`src/rtl/intrusion_alarm_ctrl.sv`:
```
// intrusion_alarm_ctrl: debounced, tick-confirmed perimeter intrusion alarm controller
module intrusion_alarm_ctrl #(
  parameter int SENSOR_W      = 4,
  parameter int DEBOUNCE_CYC  = 1_000_000,
  parameter int CONFIRM_TICKS = 2,
  parameter int ALARM_TICKS   = 10
) (
  input  logic                clk_in,
  input  logic                rst,
  input  logic                slow_clk,
  input  logic                arm,
  input  logic                ack,
  input  logic [SENSOR_W-1:0] sensor,
  output logic [1:0]          state,
  output logic [SENSOR_W-1:0] zone,
  output logic                armed_led,
  output logic                alarm,
  output logic                buzzer,
  output logic                alarm_led
);
  localparam int DW = $clog2(DEBOUNCE_CYC) + 1;
  localparam int CW = $clog2(CONFIRM_TICKS) + 1;
  localparam int HW = $clog2(ALARM_TICKS + 1) + 1;
  localparam logic [1:0] S_DIS = 2'd0, S_ARM = 2'd1, S_PEN = 2'd2, S_ALM = 2'd3;
  logic s1, s2, s3, tick, active;
  logic [1:0] arm_q, ack_q;
  logic [SENSOR_W-1:0] sen1, sen2, db, zone_n;
  logic [1:0] st, st_n;
  logic [CW-1:0] conf, conf_n;
  logic [HW-1:0] hold, hold_n;
  // bring slow clock, arm, ack and sensors into the clk_in domain
  always_ff @(posedge clk_in or posedge rst)
    if (rst) begin
      {s3, s2, s1} <= '0;
      arm_q <= '0;
      ack_q <= '0;
      sen1 <= '0;
      sen2 <= '0;
    end else begin
      {s3, s2, s1} <= {s2, s1, slow_clk};
      arm_q <= {arm_q[0], arm};
      ack_q <= {ack_q[0], ack};
      sen1 <= sensor;
      sen2 <= sen1;
    end
  assign tick = s2 & ~s3;
  assign active = |db;
  for (genvar i = 0; i < SENSOR_W; i++) begin : g_db
    logic [DW-1:0] cnt;
    logic stable;
    // stable value flips only after DEBOUNCE_CYC consecutive differing samples
    always_ff @(posedge clk_in or posedge rst)
      if (rst) begin
        cnt <= '0;
        stable <= 1'b0;
      end else if (sen2[i] == stable) begin
        cnt <= '0;
      end else if (cnt == DW'(DEBOUNCE_CYC - 1)) begin
        stable <= sen2[i];
        cnt <= '0;
      end else begin
        cnt <= cnt + DW'(1);
      end
    assign db[i] = stable;
  end
  // state, zone and confirm/hold counters
  always_ff @(posedge clk_in or posedge rst)
    if (rst) begin
      st <= S_DIS;
      zone <= '0;
      conf <= '0;
      hold <= '0;
    end else begin
      st <= st_n;
      zone <= zone_n;
      conf <= conf_n;
      hold <= hold_n;
    end
  // next-state: disarm beats everything, then ack, then false alarm / hold expiry, then ticks
  always_comb begin
    st_n = st;
    zone_n = zone;
    conf_n = conf;
    hold_n = hold;
    case (st)
      S_DIS: st_n = arm_q[1] ? S_ARM : S_DIS;
      S_ARM:
        if (!arm_q[1]) st_n = S_DIS;
        else if (active) begin
          st_n = S_PEN;
          zone_n = db;
          conf_n = '0;
        end
      S_PEN:
        if (!arm_q[1]) begin
          st_n = S_DIS;
          zone_n = '0;
        end else if (!active) begin
          st_n = S_ARM;
          zone_n = '0;
        end else begin
          zone_n = zone | db;
          if (tick && conf == CW'(CONFIRM_TICKS - 1)) begin
            st_n = S_ALM;
            hold_n = '0;
          end else if (tick) conf_n = conf + CW'(1);
        end
      default:
        if (!arm_q[1]) begin
          st_n = S_DIS;
          zone_n = '0;
        end else if (ack_q[1] || (hold == HW'(ALARM_TICKS) && !active)) begin
          st_n = S_ARM;
          zone_n = '0;
        end else begin
          zone_n = zone | db;
          hold_n = (tick && hold != HW'(ALARM_TICKS)) ? hold + HW'(1) : hold;
        end
    endcase
  end
  // outputs decoded purely from registers
  always_comb begin
    state = st;
    armed_led = st != S_DIS;
    alarm = st == S_ALM;
    buzzer = st == S_ALM;
    alarm_led = (st == S_ALM) & s2;
  end
endmodule

```
`config.mk`:
```
export PLATFORM = ihp-sg13g2
export DESIGN_NAME = intrusion_alarm_ctrl
export DESIGN_NICKNAME = d
export VERILOG_FILES = /design/src/rtl/intrusion_alarm_ctrl.sv
export SDC_FILE = /design/constraint.sdc
export NUM_CORES = 1
export LEC_CHECK = 0
export ABC_AREA = 1
export BUFFER_PORTS_ARGS = -buffer_cell sg13g2_buf_2
export CORE_ASPECT_RATIO = 0.75
export CORE_UTILIZATION = 43
export CTS_CLUSTER_DIAMETER = 40
export DETAILED_ROUTE_END_ITERATION = 8
export GPL_TIMING_DRIVEN = 0
export MAX_ROUTING_LAYER = Metal4
export PLACE_DENSITY = 0.7
export SYNTH_ARGS = -nofsm -noshare
export SYNTH_HDL_FRONTEND = slang
export SYNTH_SLANG_ARGS = --single-unit
```
`constraint.sdc`:
```
create_clock -name clk_in -period 4.56 [get_ports clk_in]
set_input_delay 0.684 -clock clk_in [delete_from_list [all_inputs] [get_ports clk_in]]
set_output_delay 0.684 -clock clk_in [all_outputs]
set_load 0.01 [all_outputs]
```
## After elaboration in Yosys (flattened, before gate mapping)

Index checks and enable logic that the tools add are counted.

| word-level totals | value |
|---|---|
| register bits after elaboration | 116 |
| output and inout port bits | 10 |

| cells by class | value |
|---|---|
| multiplexer cells | 38 |
| bitwise operators | 10 |
| equal/unequal tests | 25 |
| add/sub/neg operators | 6 |
| reduce and logical (&&, ||, !) cells | 19 |

Operators with widths:

| kind | count |
|---|---|
| $mux W21 | 8 |
| $add A21 B1 Y21 const B | 4 |
| $eq A21 B20 Y1 const B | 4 |
| $mux W5 | 6 |
| $mux W2 | 13 |
| $mux W4 | 6 |
| $ne A2 B2 Y1 const B | 7 |
| $pmux W4 S3 | 1 |
| $pmux W5 S2 | 1 |
| $reduce_and A2 Y1 | 4 |
| $not A1 Y1 | 7 |
| $reduce_and A7 Y1 | 1 |
| $pmux W2 S3 | 1 |
| $reduce_and A3 Y1 | 2 |
| $reduce_and A6 Y1 | 1 |
| $reduce_bool A2 Y1 | 3 |
| $add A5 B1 Y5 const B | 1 |
| $eq A5 B4 Y1 const B | 1 |
| $ne A5 B1 Y1 const B | 1 |
| $ne A5 B4 Y1 const B | 1 |
| $eq A1 B1 Y1 | 4 |
| $eq A2 B1 Y1 const B | 2 |
| $eq A2 B2 Y1 const B | 2 |
| $ne A4 B4 Y1 const B | 1 |
| other kinds (13) | 16 |

## Depth between registers and ports, before layout

Gate-level depths: netlist of the first run.

| logic depth | value |
|---|---|
| depth in word-level cells | 7 |
| depth in mapped cells | 16 |

## Worst setup path before layout of the first run

No wires, ideal clock.

| path | value |
|---|---|
| kind | register to register |
| start point | reg g_db[3].cnt[0] |
| end point | reg g_db[3].cnt[20] |
| required time | 4.440 ns |
| cell stages (with the launch flop) | 17 |
| arrival time | 1.497 ns |
| setup slack | 2.942 ns |
| period minus slack after synthesis | 1.618 ns |
| path through | dfrbpq_1 > nand3_1 > nor2b_2 > nand2_2 > nor2b_2 > nand3_1 > nor2_2 > nand3_1 > nor2b_2 > nand2_2 > nor2b_2 > nand2_2 > nor3_2 > nand3_1 > nand2_1 > nand2_1 > nor2_1 |

| on the way | value |
|---|---|
| word-level cells in the longest chain between the ends | 3 |
| elaborated cells between the ends (all ways) | 4 |
| classes of those cells | 1 x add/sub; 1 x eq/ne; 2 x mux |

Ends and longest elaborated chain:

| what | RTL line | source |
|---|---|---|
| from (decl) | 49 | `logic [DW-1:0] cnt;` |
| from (signal assigned) | 62 | `cnt <= cnt + DW'(1);` |
| $add A21 B1 Y21 or $eq A21 B20 Y1 (tied branches) | 62, 58 |  |
| $mux W21 * | 58 | `end else if (cnt == DW'(DEBOUNCE_CYC - 1)) begin` |
| $mux W21 * | 56 | `end else if (sen2[i] == stable) begin` |

Mark *: on every way between the ends. The rest lies on a longest branch, timed or not.
A chain may end at the register's enable or synchronous reset.

## Worst setup path after layout of the first run

| path | value |
|---|---|
| start point | reg g_db[0].cnt[0] |
| end point | reg g_db[0].cnt[18] |

| on the way | value |
|---|---|
| word-level cells in the longest chain between the ends | 3 |
| elaborated cells between the ends (all ways) | 4 |
| classes of those cells | 1 x add/sub; 1 x eq/ne; 2 x mux |

Ends and longest elaborated chain:

| what | RTL line |
|---|---|
| from (decl) | 49 |
| from (signal assigned) | 62 |
| $add A21 B1 Y21 or $eq A21 B20 Y1 (tied branches) | 62, 58 |
| $mux W21 * | 58 |
| $mux W21 * | 56 |

Marked as above.

==> results of run 1 <==
## power by group through the flow
| stage | clock network [mW] | registers, mW | logic [mW] |
|---|---|---|---|
| after global routing | 1.52 | 1.41 | 0.0819 |
| after CTS | 1.46 | 1.41 | 0.0741 |
| after floorplan | 0 | 1.43 | 0.0447 |
| after detailed placement | 0 | 1.42 | 0.0735 |
| final | 1.44 | 1.41 | 0.0725 |
| after global placement | 0 | 1.43 | 0.0653 |
## flip-flops by register name, indices dropped and copies added, names as in the netlist
register	count
ack_q	2
arm_q	2
conf	2
g_db.cnt	84
g_db.stable	4
hold	5
s1	1
s2	1
s3	1
sen1	4
sen2	4
state	2
zone	4
## through the flow
step                instances  worst slack (ns)  total power, mW
finish                    671             2.578            2.928
global placement          586            0.9049            1.497
floorplan                 568             1.679            1.472
global route              671             2.326            3.012
detailed placement        610             2.613            1.496
CTS                       671             2.574            2.944
## placed cells by master, fill, tap and decap left out
master / synthesis / routed
nor3_2: 9 / 9
buf_2: 0 / 18
nor2_2: 3 / 3
buf_8: 0 / 33
nand4_1: 14 / 14
nand3b_1: 2 / 2
nor4_2: 1 / 1
nor4_1: 4 / 4
nand2_1: 50 / 50
nor2b_1: 6 / 6
nand2_2: 10 / 10
a21oi_1: 14 / 14
nand2b_1: 2 / 2
a21o_1: 2 / 2
buf_16: 0 / 16
a22oi_1: 2 / 2
and3_1: 1 / 1
mux2_1: 4 / 4
buf_1: 6 / 30
nor2b_2: 9 / 9
nor3_1: 77 / 77
xor2_1: 4 / 4
nand3_1: 17 / 17
o21ai_1: 8 / 8
xnor2_1: 3 / 3
and2_1: 1 / 1
inv_1: 93 / 105
nand2b_2: 1 / 1
nor2_1: 109 / 109
dfrbpq_1: 116 / 116
## final timing paths
kind / cells after the start / endpoint / startpoint / slack (ns)
setup reg to reg: 14 / g_db[0].cnt[18] / g_db[0].cnt[0] / 2.58
hold / removal: 0 / arm_q[1] / arm_q[0] / 0.19
min in group asynchronous: 4 / zone[2] / rst / 0.81
hold reg to reg: 0 / arm_q[1] / arm_q[0] / 0.19
setup / recovery: 14 / g_db[0].cnt[18] / g_db[0].cnt[0] / 2.58
max in group asynchronous: 6 / g_db[0].cnt[0] / rst / 3.19
## per-layer routing
layer   share of wire [%]  track usage (%)  up-vias
Metal1                  -                -     2118
Metal2                 56            15.94     1752
Metal3                 43            9.631       52
Metal4                1.6                0        0
Metal5                  0                -        -
## area by class of cell
type                    instances  area (um^2)  area share [%]
repair buffers                 42        337.5           2.981
flip-flops and latches        116         5683           50.19
multi-input cells             353         3182           28.11
clock buffers                  49         1504           13.29
clock inverters                12        65.32          0.5769
plain buffers                   6        43.55          0.3846
inverters                      93        506.2           4.471
## logic make-up (layout without fill, tap and decap cells)
logic type      after synthesis  after routing  synth area share (%)
mux                           4              4                0.7709
simple gates                316            316                 29.33
compound gates               26             26                 2.620
flops                       116            116                 60.36
xor+xnor                      7              7                 1.079
buf+inv                      99            202                 5.839
## critical path: stages (launching register included)
cell and delay, ns:
dfrbpq_1 0.20, nand3_1 0.12, nor2b_2 0.11, nand2_2 0.08
nor2b_2 0.11, nand2_2 0.09, nor3_2 0.14, nand4_1 0.21
nor3_2 0.16, nand3_1 0.18, nor2_1 0.15, nand2_1 0.12
inv_1 0.07, nor2_1 0.05, nor3_2 0.07
==> flow_metrics.tcl, run 1 <==
set metrics [dict create \
    final_area_um2 11320 \
    start_util_pct 44.29 \
    clk_latency_ns 0.36 \
    peakVddDrop_v 0.002898 \
    fin_crit_sh_pct 43.47 \
    routed_via_density 5.845 \
    drt_pass1_iterations 4 \
    power_frac_comb_pct 2.5 \
    cp_max_fo 4 \
    h-tree-depth 5 \
    cts_resized 0 \
    die_h_um 163.1 \
    cts_buffers 49 \
    rsz0062_at_grt "false" \
    required_ns 4.79 \
    die_w_um 205.9 \
    crit_arrival_ns 2.21 \
    syn_area_um2 9415 \
    fillers 1158 \
    synthDistinctLibCells 27 \
    routedLengthmetal2_mm 8.066 \
    drv_fanout 1 \
    final_antenna_net_count 0 \
    io_pins 19 \
    grt_pass1_vias 4182 \
    first_iter_violations 185 \
    diodes 0 \
    post-cts-setup-buffer-count 0 \
    grt_usage_pct 8.627 \
    max_cap_violations 0 \
    setup_tns_ns 0 \
    p_clk_share_pct 49.3 \
    cts_root_buf "buf_8" \
    synth_most_common_cell "dfrbpq_1" \
    wire_per_inst_um 21.55 \
    cts_tree "built" \
    hold_violations 0 \
    swShare_pct 15.56 \
    final_layout_size_suffix_gt1_share_pct 14.90 \
    endpoint_kind "flip-flop" \
    whs_ns 0.1897 \
    route.metal4.wl_um 228 \
    drv_slew 0 \
    synth_area_leader_cell "dfrbpq_1" \
    n_tap_cell 0 \
    worst_setup_path_start_kind "flip-flop" \
    ys_top_cells_by_count "dfrbpq_1 (116), nor2_1 (109), inv_1 (93), nor3_1 (77), nand2_1 (50)" \
    seqPwrFrac_pct 48.2 \
    clock_sinks 116 \
    std_cell_rows 33 \
    grt_max_degree 17 \
    power.leakage_nw 692.3 \
    place_hpwl_mm 10.29 \
    syn_avg_cell_area_um2 16.58 \
    drcViolationCount 0 \
    tightest_slew_ns 0.3900 \
    synth_flop_cell "dfrbpq_1" \
    crit_type "flip-flop to flip-flop" \
    yosysTopAreaCellShare_pct 60.36 \
    skew_ns 0.005058 \
    syn2layout_area_growth_pct 20.25 \
    port_buffers 18 \
    place_area_um2 9752 \
    yosys_warnings 1 \
    setup_viol 0 \
    cts_buffer_depth 3 \
    yosysSeqAreaShare_pct 60.36 \
    power.density_nw_per_um2 258.6 \
    fin_crit_ns 1.982 \
    wirelength_mm 14.46 \
    finalNetCount 670 \
    status "finished, violations left" \
    core_area_um2 21260 \
    grt.overflow.total 0 \
    fmax_mhz 504.5 \
    ys_ff_latch 116 \
    wl_metal3_mm 6.168 \
    p_switching_mw 0.4556 \
    synth_cells 568 \
    max_slew_margin_pct 84.44 \
    p_int_mw 2.472 \
    antenna_found_initial 0 \
    synth_top_cells_by_area "dfrbpq_1 (60%), nor2_1 (8.4%), nor3_1 (7.4%)" \
    clkTransAtPathRegs_ns 0.02 \
    holdBufCountCts 0 \
    syn_nets 577 \
    grt_pass1_wl_mm 24.69 \
    violations "fanout limit" \
    min_path_type "flip-flop to flip-flop" \
    vias 3922 \
    fin_util_pct 53.26 \
    gp_congestion 0.5510 \
    dieArea_um2 33590 \
]
(Power assumes the default switching activity.)
==> run 2: changes to the inputs <==
- clock period: 4.56 -> 1.9 ns (I/O delays scaled with it)
==> run 2 against run 1 <==
The flow finishes with violations (fanout limit, setup timing); largest power group unchanged; first-iteration DRC count up 68%; sequential share of layout area decreased by 3.1 points; via count is 9.8% higher; cell area rose by 7.0%; clock skew grew 0.0059 ns; setup slack worse by 2.6 ns.
==> flow_metrics.tcl, run 2 (synthesis gave the netlist of run 1 again) <==
set metrics [dict create \
    status "finished, violations left" \
    violations "fanout limit, setup timing" \
    endpoint_kind "flip-flop" \
    drv_fanout 1 \
    finalNetCount 760 \
    swShare_pct 15.66 \
    cp_slowest_stage_delay_ns 0.22 \
    critical_path.top_delay_family "simple AND/OR/NAND/NOR gates" \
    peakVddDrop_v 0.007032 \
    reg2regPathDepth 13 \
    dieArea_um2 33590 \
    cp_common_cell "nor3_2" \
    final_antenna_net_count 0 \
    h-tree-depth 5 \
    core_area_um2 21260 \
    drcViolationCount 0 \
    max_cap_violations 0 \
    power.density_nw_per_um2 582.5 \
    clk_latency_ns 0.37 \
    dpl.cell_count 610 \
    largest_register_ffs 84 \
    cts_root_buf "buf_8" \
    layout_commonest_cell "buf_1" \
    n_tap_cell 0 \
    drt_pass1_iterations 4 \
    timing.critical_path.buf_inv 2 \
    vias 4305 \
    grt_usage_pct 8.842 \
    layout_setup_ws_ns -0.02856 \
    start_util_pct 44.29 \
    power.leakage_nw 655.1 \
    routed_via_density 5.657 \
    port_buffers 18 \
    diodes 0 \
    p_int_mw 5.948 \
    min_path_type "input port to flip-flop" \
    fin_util_pct 56.97 \
    fillers 1103 \
    first_iter_violations 311 \
    p_clk_share_pct 49.1 \
    seqPwrFrac_pct 48.2 \
    place_hpwl_mm 10.34 \
    pre_cts_ws_ns -0.02143 \
    critical-path-slowest-cell "nand4_1" \
    final_cell_mix "buf_1 (109), dfrbpq_1 (107), nor2_1 (106)" \
    cts_buffers 49 \
    cp_max_fo 4 \
    regMostFlops "g_db.cnt" \
    skew_ns 0.01092 \
    fin_crit_ns 1.929 \
    hold_violations 0 \
    clock_sinks 116 \
    worst_setup_path_start_kind "flip-flop" \
    setup_viol 2 \
    drv_slew 0 \
    die_w_um 205.9 \
    rr_startpoint "g_db[1].cnt[0]" \
    grt_pass1_vias 4247 \
    grt_pass1_wl_mm 25.25 \
    grt.overflow.total 0 \
    regToRegSetupSlack_ns -0.03 \
    max_slew_margin_pct 77.85 \
    hold_path.startpoint "ack" \
    final_layout_size_suffix_gt1_share_pct 16.56 \
    crit_arrival_ns 2.17 \
    syn2layout_area_growth_pct 28.62 \
    finalNonFillerCells 761 \
    tightest_slew_ns 0.5554 \
    holdPathStages 1 \
    fin_crit_sh_pct 101.5 \
    min_to "ack_q[0]" \
    crit_type "flip-flop to flip-flop" \
    cts_tree "built" \
    power.total_mw 7.054 \
    io_pins 19 \
    std_cell_rows 33 \
    fmax_mhz 518.5 \
    r2r-end "g_db[1].cnt[20]" \
    required_ns 2.14 \
    cts_buffer_depth 3 \
    die_h_um 163.1 \
    power_frac_comb_pct 2.7 \
    rsz0062_at_grt "true" \
    grt_max_degree 17 \
    clkTransAtPathRegs_ns 0.02 \
    gp_congestion 0.5511 \
    antenna_found_initial 0 \
    wire_per_inst_um 20.88 \
    whs_ns 0.01898 \
    wirelength_mm 15.89 \
    top_regs "g_db.cnt (84), hold (5)" \
    p_switching_mw 1.105 \
    crit_chain "nand2_2 -> nor3_2 -> nand4_1 -> buf_2 -> nor3_2 -> nand4_1 -> nor3_2 -> nand4_1 -> buf_2 -> nor3_2 -> nand2_2 -> nand2b_2 -> nor2b_2" \
]
## run 2: layer usage
| layer | wire, um | vias to the layer above | global-route usage [%] |
|---|---|---|---|
| Metal5 | 0 | - | - |
| Metal4 | 398 | 0 | 0 |
| Metal3 | 6681 | 74 | 10.05 |
| Metal2 | 8812 | 1930 | 16.10 |
| Metal1 | - | 2301 | - |
## run 2: repair_timing
item,CTS,global route
setup buffers,25,63
gates resized for setup,0,23
endpoints found under the hold margin,4,2
endpoints found under the setup margin,9,20
pin swaps,10,39
hold buffers,4,2
## run 2: power groups by stage
| stage | Combinational, mW | Sequential, mW | Clock [mW] |
|---|---|---|---|
| after CTS | 0.184 | 3.39 | 3.50 |
| after floorplan | 0.107 | 3.42 | 0 |
| after global placement | 0.157 | 3.42 | 0 |
| after global routing | 0.216 | 3.40 | 3.65 |
| after detailed placement | 0.176 | 3.42 | 0 |
| final | 0.191 | 3.40 | 3.47 |
## run 2: per-stage QoR
step	TNS, ns	instance area [um^2]
global route	-1.581	12110
floorplan	0	9417
CTS	0	11570
detailed placement	-0.08784	9754
global placement	-2.396	9580
finish	-0.04947	12110
## run 2: worst reg2reg max path: cells and delay by family, from the launching register on
| kind | cells | stage delay [ns] |
|---|---|---|
| flops | 1 | 0.19 |
| buf+inv | 2 | 0.23 |
| simple gates | 11 | 1.39 |
## run 2: how the worst max path moves through the flow
stage	cells past startpoint	startpoint	end
3_5_place_dp	12	g_db[0].cnt[0]	g_db[0].cnt[20]
2_1_floorplan	16	g_db[3].cnt[0]	g_db[3].cnt[20]
6_report	13	g_db[1].cnt[0]	g_db[1].cnt[20]
3_3_place_gp	2	rst	state[0]
5_1_grt	16	g_db[2].cnt[0]	g_db[2].cnt[20]
4_1_cts	22	g_db[2].cnt[0]	g_db[2].cnt[8]
## run 2: area by class of cell
class / instances / area [um^2] / area share (%)
clock buffer: 49 / 1504 / 12.42
buffer: 6 / 43.55 / 0.3596
multi-input combinational: 353 / 3233 / 26.70
inverter: 93 / 509.8 / 4.210
timing repair buffer: 132 / 1054 / 8.705
clock inverter: 12 / 65.32 / 0.5394
sequential: 116 / 5699 / 47.06
